[config.mk]
export PLATFORM = ihp-sg13g2
export DESIGN_NAME = reaction_bcd_timer
export DESIGN_NICKNAME = d
export VERILOG_FILES = /design/src/rtl/reaction_pkg.sv /design/src/rtl/bcd_digit_counter.sv /design/src/rtl/reaction_bcd_timer.sv
export SDC_FILE = /design/constraint.sdc
export NUM_CORES = 1
export LEC_CHECK = 0
export ABC_CLOCK_PERIOD_IN_PS = 1500
export BUFFER_PORTS_ARGS = -buffer_cell sg13g2_buf_2
export CAP_MARGIN = 20
export CORE_UTILIZATION = 50
export DETAILED_ROUTE_END_ITERATION = 16
export PLACE_DENSITY = 0.87
export SYNTH_ARGS = -nofsm -noshare
export SYNTH_HDL_FRONTEND = slang
export SYNTH_SLANG_ARGS = --single-unit
export TNS_END_PERCENT = 100
[constraint.sdc]
create_clock -name MAX10_CLK1_50 -period 1.5 [get_ports MAX10_CLK1_50]
set_input_delay 0.375 -clock MAX10_CLK1_50 [delete_from_list [all_inputs] [get_ports MAX10_CLK1_50]]
set_output_delay 0.375 -clock MAX10_CLK1_50 [all_outputs]
set_load 0.05 [all_outputs]
[src/rtl/reaction_pkg.sv]
// reaction_pkg: shared state enum, 16-bit BCD time type and BCD constants/helpers for the reaction-time game
package reaction_pkg;
  typedef enum logic [1:0] {IDLE, RUN, HOLD} state_t;
  typedef logic [15:0] bcd_time_t;
  localparam bcd_time_t BCD_MAX = 16'h9999;
  localparam bcd_time_t BCD_ZERO = 16'h0000;
  function automatic bcd_time_t to_bcd(int unsigned v);
    return {4'(v / 1000 % 10), 4'(v / 100 % 10), 4'(v / 10 % 10), 4'(v % 10)};
  endfunction
endpackage

[src/rtl/bcd_digit_counter.sv]
// bcd_digit_counter: one 0-9 BCD digit; clk/rst_n, en (carry in), hold (block increment), zero (sync clear) in; q digit and co (en at 9, independent of hold) out
module bcd_digit_counter (
  input  logic       clk,
  input  logic       rst_n,
  input  logic       en,
  input  logic       hold,
  input  logic       zero,
  output logic [3:0] q,
  output logic       co
);
  logic [3:0] q_q, q_d;
  always_comb q_d = zero ? 4'd0 : (en && !hold) ? (q_q == 4'd9 ? 4'd0 : q_q + 4'd1) : q_q;
  always_ff @(posedge clk or negedge rst_n)
    if (!rst_n) q_q <= 4'd0;
    else q_q <= q_d;
  assign q = q_q;
  assign co = en && q_q == 4'd9;
endmodule

[src/rtl/reaction_bcd_timer.sv]
// reaction_bcd_timer: ms BCD stopwatch with best-time register; MAX10_CLK1_50/rst_n, start/stop/clear pulses in; ones/tenths/hundreths/thousanths, best, running/timeout/new_best/false_start out; REACTION_TIMER_ANTICHEAT_EN enables false-start rejection below MIN_MS
module reaction_bcd_timer
  import reaction_pkg::*;
#(
  parameter int CLK_HZ = 50000000,
  parameter int TICK_HZ = 1000,
  parameter int MIN_MS = 100
) (
  input  logic        MAX10_CLK1_50,
  input  logic        rst_n,
  input  logic        start,
  input  logic        stop,
  input  logic        clear,
  output logic [3:0]  ones,
  output logic [3:0]  tenths,
  output logic [3:0]  hundreths,
  output logic [3:0]  thousanths,
  output logic [15:0] best,
  output logic        running,
  output logic        timeout,
  output logic        new_best,
  output logic        false_start
);
  localparam int DIV = CLK_HZ / TICK_HZ;
  localparam int PW = $clog2(DIV);
`ifdef REACTION_TIMER_ANTICHEAT_EN
  localparam bit AC_EN = 1'b1;
`else
  localparam bit AC_EN = 1'b0;
`endif
  localparam bcd_time_t MIN_BCD = AC_EN ? to_bcd(MIN_MS) : BCD_ZERO;
  state_t state_q, state_d;
  logic [PW-1:0] psc_q, psc_d;
  logic timeout_q, timeout_d, new_best_q, new_best_d, false_start_q, false_start_d, cmp_q, cmp_d;
  bcd_time_t best_q, best_d, value;
  logic [4:0] carry;
  logic tick, sat, go, rst_dig, better, fs_hit;
  assign tick = state_q == RUN && psc_q == PW'(DIV - 1);
  assign go = start && (state_q != RUN || stop);
  assign rst_dig = clear || go;
  assign carry[0] = tick;
  // a tick arriving at 9.999 carries out of the ones digit: that is saturation, and it freezes every digit
  assign sat = carry[4];
  for (genvar g = 0; g < 4; g++) begin : g_dig
    bcd_digit_counter u_dig (
      .clk (MAX10_CLK1_50),
      .rst_n(rst_n),
      .en  (carry[g]),
      .hold(sat),
      .zero(rst_dig),
      .q   (value[4*g +: 4]),
      .co  (carry[g+1])
    );
  end
  assign better = value < best_q;
  assign fs_hit = value < MIN_BCD;
  // cmp_q marks the first HOLD cycle after a stop, so the compare sees the frozen value
  always_comb begin
    state_d = clear ? IDLE : go ? RUN : (state_q == RUN && (stop || sat)) ? HOLD : state_q;
    psc_d = (rst_dig || tick || state_q != RUN) ? '0 : psc_q + 1'b1;
    timeout_d = rst_dig ? 1'b0 : sat ? 1'b1 : timeout_q;
    cmp_d = !rst_dig && state_q == RUN && stop && !sat;
    new_best_d = rst_dig ? 1'b0 : (cmp_q && better && !fs_hit) ? 1'b1 : new_best_q;
    false_start_d = rst_dig ? 1'b0 : (cmp_q && fs_hit) ? 1'b1 : false_start_q;
    best_d = (cmp_q && better && !fs_hit) ? value : best_q;
  end
  always_ff @(posedge MAX10_CLK1_50 or negedge rst_n)
    if (!rst_n) begin
      state_q <= IDLE;
      psc_q <= '0;
      timeout_q <= 1'b0;
      new_best_q <= 1'b0;
      false_start_q <= 1'b0;
      cmp_q <= 1'b0;
      best_q <= BCD_MAX;
    end else begin
      state_q <= state_d;
      psc_q <= psc_d;
      timeout_q <= timeout_d;
      new_best_q <= new_best_d;
      false_start_q <= false_start_d;
      cmp_q <= cmp_d;
      best_q <= best_d;
    end
  assign {ones, tenths, hundreths, thousanths} = value;
  assign best = best_q;
  assign running = state_q == RUN;
  assign timeout = timeout_q;
  assign new_best = new_best_q;
  assign false_start = false_start_q;
endmodule

# After elaboration in Yosys (flattened, before gate mapping)
# Index checks and enable logic that the tools add are counted.
[totals]
reg_bits = 54
input_bits = 5
output_inout_bits = 36
wordCells = 74
[op_classes]
n_addsub = 5
order_cmp = 1
eq_ne = 7
muxes = 21
n_reduce_logical = 29
[op_table]
columns = ["op", "n"]
rows = [
  ["2-to-1 mux 4 bit", 12],
  ["adder 16 x 1 -> 16 bit (second input constant)", 1],
  ["adder 4 x 1 -> 4 bit (second input constant)", 4],
  ["== test 16 bit (second input constant)", 1],
  ["== test 4 bit (second input constant)", 4],
  ["less-than comparator 16 bit", 1],
  ["2-to-1 mux 16 bit", 1],
  ["logical AND 1 bit", 15],
  ["nonzero test 2 bit", 6],
  ["2-to-1 mux 2 bit", 3],
  ["logical OR 1 bit", 5],
  ["2-to-1 mux 1 bit", 5],
  ["nonzero test 3 bit", 1],
  ["== test 2 x 1 -> 1 bit (second input constant)", 1],
  ["zero test 1 bit", 2],
  ["inequality test 2 x 1 -> 1 bit (second input constant)", 1],
]

# Logic depth before layout (Yosys ltp)
# Gate-level depths: netlist (run 1).
[depth]
word_depth = 11
mapped_depth = 9
depth_no_buf = 6

# Cells and area by module
# A second synthesis (run 1) with hierarchy kept.
[unflattened]
hier_cells = 305
area_unflattened_um2 = 5058.4
[modules_own_cells]
columns = ["module", "instances", "cells_each", "area_each_um2", "seq_area_each_um2"]
rows = [
  ["reaction_bcd_timer", 1, 201, 3440.0, 1812.6],
  ["bcd_digit_counter", 4, 26, 404.6, 196.0],
]

# Worst setup path before layout (run 1)
# No wires, ideal clock.
[synth_path]
kind = "reg2reg"
start = "register g_dig[2].u_dig.q_q[3]"
end = "register g_dig[0].u_dig.q_q[3]"
setup_time_ns = 0.123
arrival_ns = 1.373
t_required_ns = 1.377
path_slack_ns = 0.004
stages_incl_launch_ff = 7
n_path_buf = 0
synth_period_minus_slack_ns = 1.496
path_cell_list = "dfrbpq_1 -> inv_1 -> nor4_2 -> nand4_1 -> nand3_1 -> mux2_1 -> a21oi_1"
[synth_via]
elab_chain_len = 6
[synth_rtl]
columns = ["element", "line_no", "source"]
rows = [
  ["start, declared", "bcd_digit_counter.sv:11", "logic [3:0] q_q, q_d;"],
  ["start signal, assigned", "bcd_digit_counter.sv:15", "else q_q <= q_d;"],
  ["== test 4 bit", "bcd_digit_counter.sv:17", "assign co = en && q_q == 4'd9;"],
  ["logical AND 1 bit (2 in series)", "bcd_digit_counter.sv:17", ""],
  ["zero test 1 bit", "bcd_digit_counter.sv:12", "always_comb q_d = zero ? 4'd0 : (en && !hold) ? (q_q == 4'd9 ? 4'd0 : q_q + 4'd1) : q_q;"],
  ["logical AND 1 bit", "bcd_digit_counter.sv:12", ""],
  ["nonzero test 2 bit (no source line)", "-", ""],
  ["end signal, assigned", "bcd_digit_counter.sv:15", ""],
  ["end, declared", "bcd_digit_counter.sv:11", ""],
]
# Every way passes these cells.
# A chain may end at the register's enable or synchronous reset.

# Final worst setup path (run 1)
[layout_path]
start = "register g_dig[1].u_dig.q_q[3]"
end = "register best_q[5] (netlist: best[5])"
[layout_via]
elab_chain_len = 2
[layout_rtl]
columns = ["element", "line_no", "source"]
rows = [
  ["start, declared", "bcd_digit_counter.sv:11", ""],
  ["start signal, assigned", "bcd_digit_counter.sv:15", ""],
  ["less-than comparator 16 bit", "reaction_bcd_timer.sv:55", "assign better = value < best_q;"],
  ["logical AND 1 bit", "reaction_bcd_timer.sv:65", "best_d = (cmp_q && better && !fs_hit) ? value : best_q;"],
  ["end signal, assigned", "reaction_bcd_timer.sv:83", "best_q <= best_d;"],
  ["end, declared", "reaction_bcd_timer.sv:35", "bcd_time_t best_q, best_d, value;"],
]
# Every way passes these cells.

==> results of run 1 <==
==> Yosys cell counts, types with 6 or more instances <==
| cell type | count |
|---|---|
| mux2_1 | 11 |
| nand3_1 | 13 |
| nand2_1 | 19 |
| a21oi_1 | 17 |
| o21ai_1 | 14 |
| and2_1 | 11 |
| xor2_1 | 13 |
| nand2b_1 | 13 |
| nor4_1 | 6 |
| nor2b_1 | 17 |
| a22oi_1 | 9 |
| inv_1 | 23 |
| dfrbpq_1 | 53 |
| xnor2_1 | 15 |
| nor2_1 | 49 |
| nand4_1 | 6 |
==> cell type report <==
type	count	area, um2	share of cell area [%]
clock inverters	3	16.3	0.275
multi-input cells	238	2430	41.0
flip-flops and latches	53	2600	43.7
inverters	23	127	2.14
tie cells	1	7.26	0.122
repair buffers	72	631	10.6
clock buffers	9	131	2.20
==> power by group through the flow <==
stage | sequential (mW) | clock (mW) | combinational [mW]
2_1_floorplan | 1.97 | 0 | 0.163
3_3_place_gp | 1.97 | 0 | 0.240
3_5_place_dp | 1.98 | 0 | 0.247
4_1_cts | 1.95 | 0.533 | 0.250
5_1_grt | 1.95 | 0.582 | 0.269
6_report | 1.95 | 0.520 | 0.252
==> worst max-delay path by stage <==
| stage | from | end | slack [ns] |
|---|---|---|---|
| detailed placement | g_dig[0].u_dig.q[2] | best[5] | 0.02 |
| CTS | g_dig[0].u_dig.q[2] | best[9] | 0.006 |
| finish | g_dig[1].u_dig.q[3] | best[5] | 0.08 |
| global route | g_dig[2].u_dig.q[0] | g_dig[0].u_dig.q[3] | 0.009 |
| floorplan | g_dig[2].u_dig.q[3] | g_dig[0].u_dig.q[3] | 0.004 |
| global placement | g_dig[1].u_dig.q[2] | best[1] | 0.06 |
==> worst max-delay path, cell delays in order, from the launching register on <==
cell      delay (ns)
dfrbpq_1        0.27
nor2_1          0.07
nor4_1          0.21
nand3b_1        0.14
a221oi_1        0.18
o21ai_1         0.15
buf_4           0.14
mux2_1          0.14
==> stage by stage <==
step | cells | power (mW)
after floorplan | 327 | 2.13
after global placement | 385 | 2.21
after detailed placement | 385 | 2.22
after CTS | 397 | 2.73
after global routing | 399 | 2.80
final | 399 | 2.72
==> repair_timing <==
action	CTS	global route
endpoints found under the setup margin	4	28
setup buffers	0	2
cloned	0	0
hold buffers	0	0
resized for setup	1	9
pin swaps	0	2
==> layout by cell type (no fill, tap or decap), types with 9 or more instances in the layout <==
| cell type | count |
|---|---|
| mux2_1 | 11 |
| xor2_1 | 13 |
| nor2b_1 | 15 |
| and2_1 | 11 |
| a21oi_1 | 17 |
| nand2_1 | 19 |
| buf_4 | 11 |
| dfrbpq_1 | 52 |
| a22oi_1 | 9 |
| inv_1 | 25 |
| o21ai_1 | 14 |
| nor2_1 | 49 |
| nand3_1 | 13 |
| xnor2_1 | 15 |
| nand2b_1 | 13 |
| buf_2 | 43 |
| buf_1 | 26 |
==> cells by family (layout without fill, tap and decap cells) <==
group,after synthesis,after routing,synth area share (%)
AOI/OAI and AO/OA,46,46,8.73
xor gates and xnor gates,28,28,7.70
buffers and inverters,35,107,4.71
DFF,53,53,49.2
muxes,11,11,3.78
other,1,1,0.138
and+or+nand+nor,153,153,25.7
==> flip-flops by register name (all words and copies together) (netlist names) <==
signal         count
g_dig.u_dig.q     16
state_q            2
new_best           1
timeout            1
best              16
cmp_q              1
psc_q             16
==> metal layers <==
layer   vias to the layer above  global-route usage (%)  share of wire (%)
Metal5                        -                       0               0.35
Metal4                        2                  0.0975                5.0
Metal3                       84                    9.72                 40
Metal1                     1276                       -                  -
Metal2                     1150                    19.4                 55
==> flow_summary.ini, run 1 <==
[status]
outcome = complete, no violations

[route]
drc = 0
wl_metal3_um = 3780
finalWirelength_um = 9550
wl_metal4_um = 473
drt_iter0_markers = 240
metal2Wirelength_um = 5270
vias = 2512
first_pass_iters = 4
viasPerCell = 6.30
ant_nets = 0
wl_per_cell_um = 23.9

[timing]
fin_worst_skew_ns = 0.00511
max_slew.worst_pin.slew_ns = 0.373
finalSetupViolations = 0
finalWorstSetupSlack_ns = 0.0758
min_period_ns = 1.42
setup_tns_ns = 0
rsz0062_at_grt = false
period_share_pct = 94.9
final-hold-violation-count = 0
slew_viol_final = 0
whs_ns = 0.273
fmax_mhz = 702
slew_headroom_pct = 85.1
drv_fanout = 0

[die]
die_w_um = 138
rows = 26
initial_utilization_pct = 52.5
num_io_pins = 41
dieArea_um2 = 19000
core_um2 = 10000
tap_cells = 0
dieHeight_um = 138

[layout]
layout.nets = 403
utilization_pct = 59.2
final_area_um2 = 5950
fill_cells = 549
drive_gt1_share_pct = 16.3
num_antenna_cells = 0
synthToLayoutAreaGrowth_pct = 12.7

[synthesis]
ys_types = 32
syn_area_um2 = 5280
ys.flop_type = dfrbpq_1
syn_inst = 327
yosys_warnings = 1
yosysSeqAreaShare_pct = 49.2
synth_area_leaders = dfrbpq_1 (49%), nor2_1 (6.7%), xnor2_1 (4.1%), mux2_1 (3.8%), xor2_1 (3.6%)
synth-seq-cells = 53
synth_top_area_share_pct = 49.2
avgSynthCellArea_um2 = 16.1
synth_top_area_cell = dfrbpq_1
syn_nets = 332

[global_routing]
grt_usage_pct = 6.98
overflow = 0
grt_max_degree = 9
grt_pass1_vias = 2439
antenna_found_initial = 0
grt_pass1_wl_um = 15400

[worst_setup_path]
worstPathArrival_ns = 1.54
start_kind = register
crit_required_ns = 1.61
r2r_end = best[5]
r2r-start = g_dig[1].u_dig.q[3]
ff2ff_setup_slack_ns = 0.08
crit_type = reg2reg
endpoint_kind = register
r2r_cells = 7
crit_fanout = 8

[place]
post-place-ws_ns = 0.0163
place_hpwl_um = 7320
globalplace.congestion = 0.499
numPortBuffers = 39
placed_area_um2 = 5760

[run]
drv_cap = 0

[min_path]
holdPathEnd = state_q[0]
hold_start = clear
holdPathStages = 2
hold_path_class = in2reg

[clock_tree]
clk_pin_slew_ns = 0.05
cts_buffers = 9
htreeDepth = 3
cts_tree = done
ctsRootBufferMaster = buf_4
clock_sinks = 53
clk_latency_ns = 0.23
clk_path_buf_depth = 2

[power]
switching_share_pct = 17.6
pwr-share-clk_pct = 19.1
leakage_nw = 281
ir_drop_v = 0.00358
power_frac_seq_pct = 71.6
power_frac_comb_pct = 9.3
p_sw_uw = 480
p_int_mw = 2.24
power_density_nw_per_um2 = 458
Power figures use the tool's default switching activity.
==> inputs of run 2 (changes only) <==
--- a/config.mk
+++ b/config.mk
@@ -6,11 +6,12 @@
 export NUM_CORES = 1
 export LEC_CHECK = 0
 export ABC_CLOCK_PERIOD_IN_PS = 1500
-export BUFFER_PORTS_ARGS = -buffer_cell sg13g2_buf_2
 export CAP_MARGIN = 20
 export CORE_UTILIZATION = 50
 export DETAILED_ROUTE_END_ITERATION = 16
-export PLACE_DENSITY = 0.87
+export DONT_BUFFER_PORTS = 1
+export PLACE_DENSITY = 0.82
+export SLEW_MARGIN = 20
 export SYNTH_ARGS = -nofsm -noshare
 export SYNTH_HDL_FRONTEND = slang
 export SYNTH_SLANG_ARGS = --single-unit
==> run 2 against run 1 <==
Compared with the run above:
- cell area down 4.3%
- cell count shrank 6.3%
- core utilization down 2.6 points
- count of clock-buffer cells in the layout did not move
- sequential share of layout area grew 1.9 points
- critical endpoint is now g_dig[3].u_dig.q[1]
- setup slack worse by 0.0021 ns
- combinational power shrank 23%
- first-iteration DRC count shrank 15%
- via count shrank 5.8%
- largest power group unchanged
- die area unchanged
==> flow_summary.ini, run 2 (synthesis results as in run 1) <==
[timing]
rsz0062_at_grt = true
setup_tns_ns = 0
finalSetupViolations = 0
max_slew.worst_pin.slew_ns = 0.346
fmax_mhz = 701
final-hold-violation-count = 0
period_share_pct = 95.1
fin_worst_skew_ns = 0.00628
slew_headroom_pct = 86.2
slew_viol_final = 0
drv_fanout = 0
finalWorstSetupSlack_ns = 0.0738
min_period_ns = 1.43

[global_routing]
grt_pass1_wl_um = 15100
grt_max_degree = 54
overflow = 0
antenna_found_initial = 0
grt_pass1_vias = 2361
grt_usage_pct = 6.87

[power]
ir_drop_v = 0.00444
power_density_nw_per_um2 = 471
leakage_nw = 295

[route]
wl_metal3_um = 3830
finalWirelength_um = 9350
metal2Wirelength_um = 5080
wl_metal4_um = 439
viasPerCell = 6.33
drc = 0
top_layer_used = Metal4
drt_iter0_markers = 204
ant_nets = 0
wl_per_cell_um = 25.0
vias = 2367
first_pass_iters = 4

[layout]
final_cell_mix = dfrbpq_1 (53), nor2_1 (48), buf_1 (44)
layout.nets = 378
final_common_cell = dfrbpq_1
fin_cells = 374
num_antenna_cells = 0
final_area_um2 = 5690
drive_gt1_share_pct = 5.08
synthToLayoutAreaGrowth_pct = 7.77
utilization_pct = 56.6

[clock_tree]
clk_latency_ns = 0.24
clk_pin_slew_ns = 0.05
ctsRootBufferMaster = buf_4
htreeDepth = 3
cts_hold_buf = 0
cts_buffers = 9
clk_path_buf_depth = 2
cts_tree = done
clock_sinks = 53

[die]
dieArea_um2 = 19000
core_um2 = 10000
die_w_um = 138
num_io_pins = 41
tap_cells = 0
rows = 26
initial_utilization_pct = 52.5
dieHeight_um = 138

[min_path]
hold_start = clear
hold_path_class = in2reg

[worst_setup_path]
endpoint_kind = register
crit_type = reg2reg
r2r-start = g_dig[1].u_dig.q[3]
crit_fanout = 8
worstPathArrival_ns = 1.55
start_kind = register
crit_required_ns = 1.62
startpoint = g_dig[1].u_dig.q[3]

[place]
globalplace.congestion = 0.484
post-place-ws_ns = 0.0625
numPortBuffers = 0
placed_area_um2 = 5490
dp_cells = 361
place_hpwl_um = 6990

[status]
outcome = complete, no violations

[run]
drv_cap = 0
run 2: cell types whose count changed in the layout (fill, tap and decap cells not counted), sizes merged:
cell and delta:
buf -25
run 2: final cells by class:
cell class              count  area [um2]
fillers                   546        4360
flip-flops and latches     53        2600
multi-input cells         238        2440
repair buffers             47         372
clock buffers               9         131
inverters                  23         125
clock inverters             3        16.3
tie cells                   1        7.26
run 2: path summary, 6_finish.rpt:
path | endpoint | depth (start not counted) | slack, ns
setup reg to reg | g_dig[3].u_dig.q[1] | 7 | 0.07
max in group asynchronous | new_best | 0 | 1.23
hold / removal | state_q[0] | 1 | 0.19
setup / recovery | g_dig[3].u_dig.q[1] | 7 | 0.07
hold reg to reg | psc_q[0] | 1 | 0.32
min in group asynchronous | g_dig[3].u_dig.q[2] | 0 | 0.24
run 2: what timing repair did:
action                                  in CTS  in global routing
resized for setup                            0                  6
endpoints found under the setup margin       0                 20
setup buffers                                0                  1
run 2: metal layers:
metal	GRT usage, %	vias to the layer above
Metal1	-	1231
Metal5	0	-
Metal3	9.76	61
Metal2	18.8	1075
Metal4	0.0731	0
run 2: worst max-delay path: stages (launching register included):
cell and delay [ns]:
dfrbpq_1 0.26, nor2b_1 0.20, nand4_1 0.17, nor4_2 0.20, buf_8 0.13, nand3_1 0.10
mux2_1 0.17, and2_1 0.09
run 2: per-stage QoR:
step / hold WS [ns] / total power, mW
detailed placement: 0.313 / 2.17
global placement: 0.294 / 2.16
finish: 0.195 / 2.68
CTS: 0.185 / 2.69
global route: 0.162 / 2.76
floorplan: 0.281 / 2.13
run 2: power by group:
group / internal, mW / switching [mW]
Clock: 0.227 / 0.305
Sequential: 1.93 / 0.0249
Combinational: 0.0640 / 0.131
==> inputs of run 3 (changes only) <==
--- a/config.mk
+++ b/config.mk
@@ -5,12 +5,13 @@
 export SDC_FILE = /design/constraint.sdc
 export NUM_CORES = 1
 export LEC_CHECK = 0
-export ABC_CLOCK_PERIOD_IN_PS = 1500
 export CAP_MARGIN = 20
-export CORE_UTILIZATION = 50
+export CELL_PAD_IN_SITES_DETAIL_PLACEMENT = 1
+export CELL_PAD_IN_SITES_GLOBAL_PLACEMENT = 2
+export CORE_UTILIZATION = 37
 export DETAILED_ROUTE_END_ITERATION = 16
 export DONT_BUFFER_PORTS = 1
-export PLACE_DENSITY = 0.82
+export PLACE_DENSITY = 0.89
 export SLEW_MARGIN = 20
 export SYNTH_ARGS = -nofsm -noshare
 export SYNTH_HDL_FRONTEND = slang
==> run 3 against run 2 <==
Compared with the run above:
- non-clock buffer count grew 1
- first-iteration DRC count shrank 51%
- critical path depth is the same
- clock skew shrank 0.0017 ns
- setup slack gained 0.020 ns
- cell count grew 0.27%
- core utilization shrank 16 points
==> flow_summary.ini, run 3 (synthesis results as in run 1) <==
[status]
outcome = complete, no violations

[timing]
finalSetupViolations = 0
slew_headroom_pct = 85.2
fmax_mhz = 711
setup_tns_ns = 0
drv_fanout = 0
period_share_pct = 93.8
max_slew.worst_pin.slew_ns = 0.372
slew_viol_final = 0
min_period_ns = 1.41
fin_worst_skew_ns = 0.00455
whs_ns = 0.196
final-hold-violation-count = 0

[worst_setup_path]
crit_slowest_cell = dfrbpq_1
max_stage_delay_ns = 0.23
r2r-start = g_dig[0].u_dig.q[1]
worstPathArrival_ns = 1.53
crit_required_ns = 1.62
crit_fanout = 6
crit_family = simple AND/OR/NAND/NOR gates
crit_type = reg2reg
endpoint_kind = register
r2r_end = g_dig[3].u_dig.q[1]
r2r_cells = 7
worstPathCellList = nor2b_1 -> nand4_1 -> nor4_2 -> buf_2 -> nand3_1 -> mux2_1 -> and2_1
ff2ff_setup_slack_ns = 0.09
crit_buf_inv = 1
crit_cells = 7
start_kind = register

[route]
first_pass_iters = 4
vias = 2339
wl_per_cell_um = 27.2
drt_iter0_markers = 99
finalWirelength_um = 10200
viasPerCell = 6.24
drc = 0
ant_nets = 0

[die]
core_um2 = 13900
initial_utilization_pct = 37.8
dieArea_um2 = 23900
dieHeight_um = 154
num_io_pins = 41
rows = 31
die_w_um = 154
tap_cells = 0

[global_routing]
grt_usage_pct = 5.96
grt_pass1_wl_um = 16500
grt_pass1_vias = 2496
antenna_found_initial = 0
overflow = 0
grt_max_degree = 54

[clock_tree]
cts_hold_buf = 0
clk_latency_ns = 0.24
htreeDepth = 3
clock_sinks = 53
clk_pin_slew_ns = 0.05
cts_buffers = 9
ctsRootBufferMaster = buf_4
cts_tree = done
clk_path_buf_depth = 2

[layout]
fin_cells = 375
synthToLayoutAreaGrowth_pct = 7.63
drive_gt1_share_pct = 5.87
layout.nets = 379
num_antenna_cells = 0
final_common_cell = dfrbpq_1
final_cell_mix = dfrbpq_1 (52), nor2_1 (49), buf_1 (43)

[min_path]
hold_start = clear
holdPathStages = 1
hold_path_class = in2reg
holdPathEnd = state_q[0]

[place]
numPortBuffers = 0
dp_cells = 359
globalplace.congestion = 0.454
place_hpwl_um = 7750

[run]
drv_cap = 0

[power]
leakage_nw = 499
ir_drop_v = 0.00540
power_density_nw_per_um2 = 473
-- run 3: what timing repair did --
item	CTS	global route
resized for setup	1	5
setup endpoints to repair	1	22
setup buffers	0	4
pin swaps	0	4
-- run 3: how the worst max path moves through the flow --
stage,to,start,slack (ns)
global placement,psc_q[15],psc_q[0],0.09
floorplan,g_dig[0].u_dig.q[3],g_dig[2].u_dig.q[3],0.004
detailed placement,g_dig[3].u_dig.q[1],g_dig[0].u_dig.q[3],0.01
finish,g_dig[3].u_dig.q[1],g_dig[0].u_dig.q[1],0.09
CTS,g_dig[3].u_dig.q[1],g_dig[0].u_dig.q[3],0.0003
global route,g_dig[3].u_dig.q[1],g_dig[0].u_dig.q[1],-0.03
-- run 3: cell type report --
class	count	area [um2]
clock buffer	9	131
clock inverter	3	16.3
fill	998	8270
inverter	23	125
multi-input combinational	238	2440
sequential	53	2600
tie	1	7.26
timing repair buffer	48	363
-- run 3: per-layer routing --
metal   up-vias  wire length (um)  GRT usage, %
Metal3       38              4430          9.35
Metal5        -                 0             0
Metal1     1230                 -             -
Metal2     1071              5500          15.2
Metal4        0               270             0
-- run 3: where the power goes --
| part | switching, mW | internal, mW |
|---|---|---|
| Clock | 0.313 | 0.228 |
| Combinational | 0.132 | 0.0639 |
| Sequential | 0.0251 | 1.93 |
-- run 3: stage by stage --
| step | setup slack (ns) | total power [mW] | utilization [%] | area, um2 |
|---|---|---|---|---|
| global route | -0.0331 | 2.79 | 40.7 | 5680 |
| floorplan | 0.00425 | 2.13 | - | 5280 |
| detailed placement | 0.0149 | 2.18 | 39.3 | 5480 |
| finish | 0.0934 | 2.69 | 40.7 | 5680 |
| CTS | 0.000262 | 2.71 | 40.4 | 5630 |
| global placement | 0.0865 | 2.18 | 39.3 | 5480 |
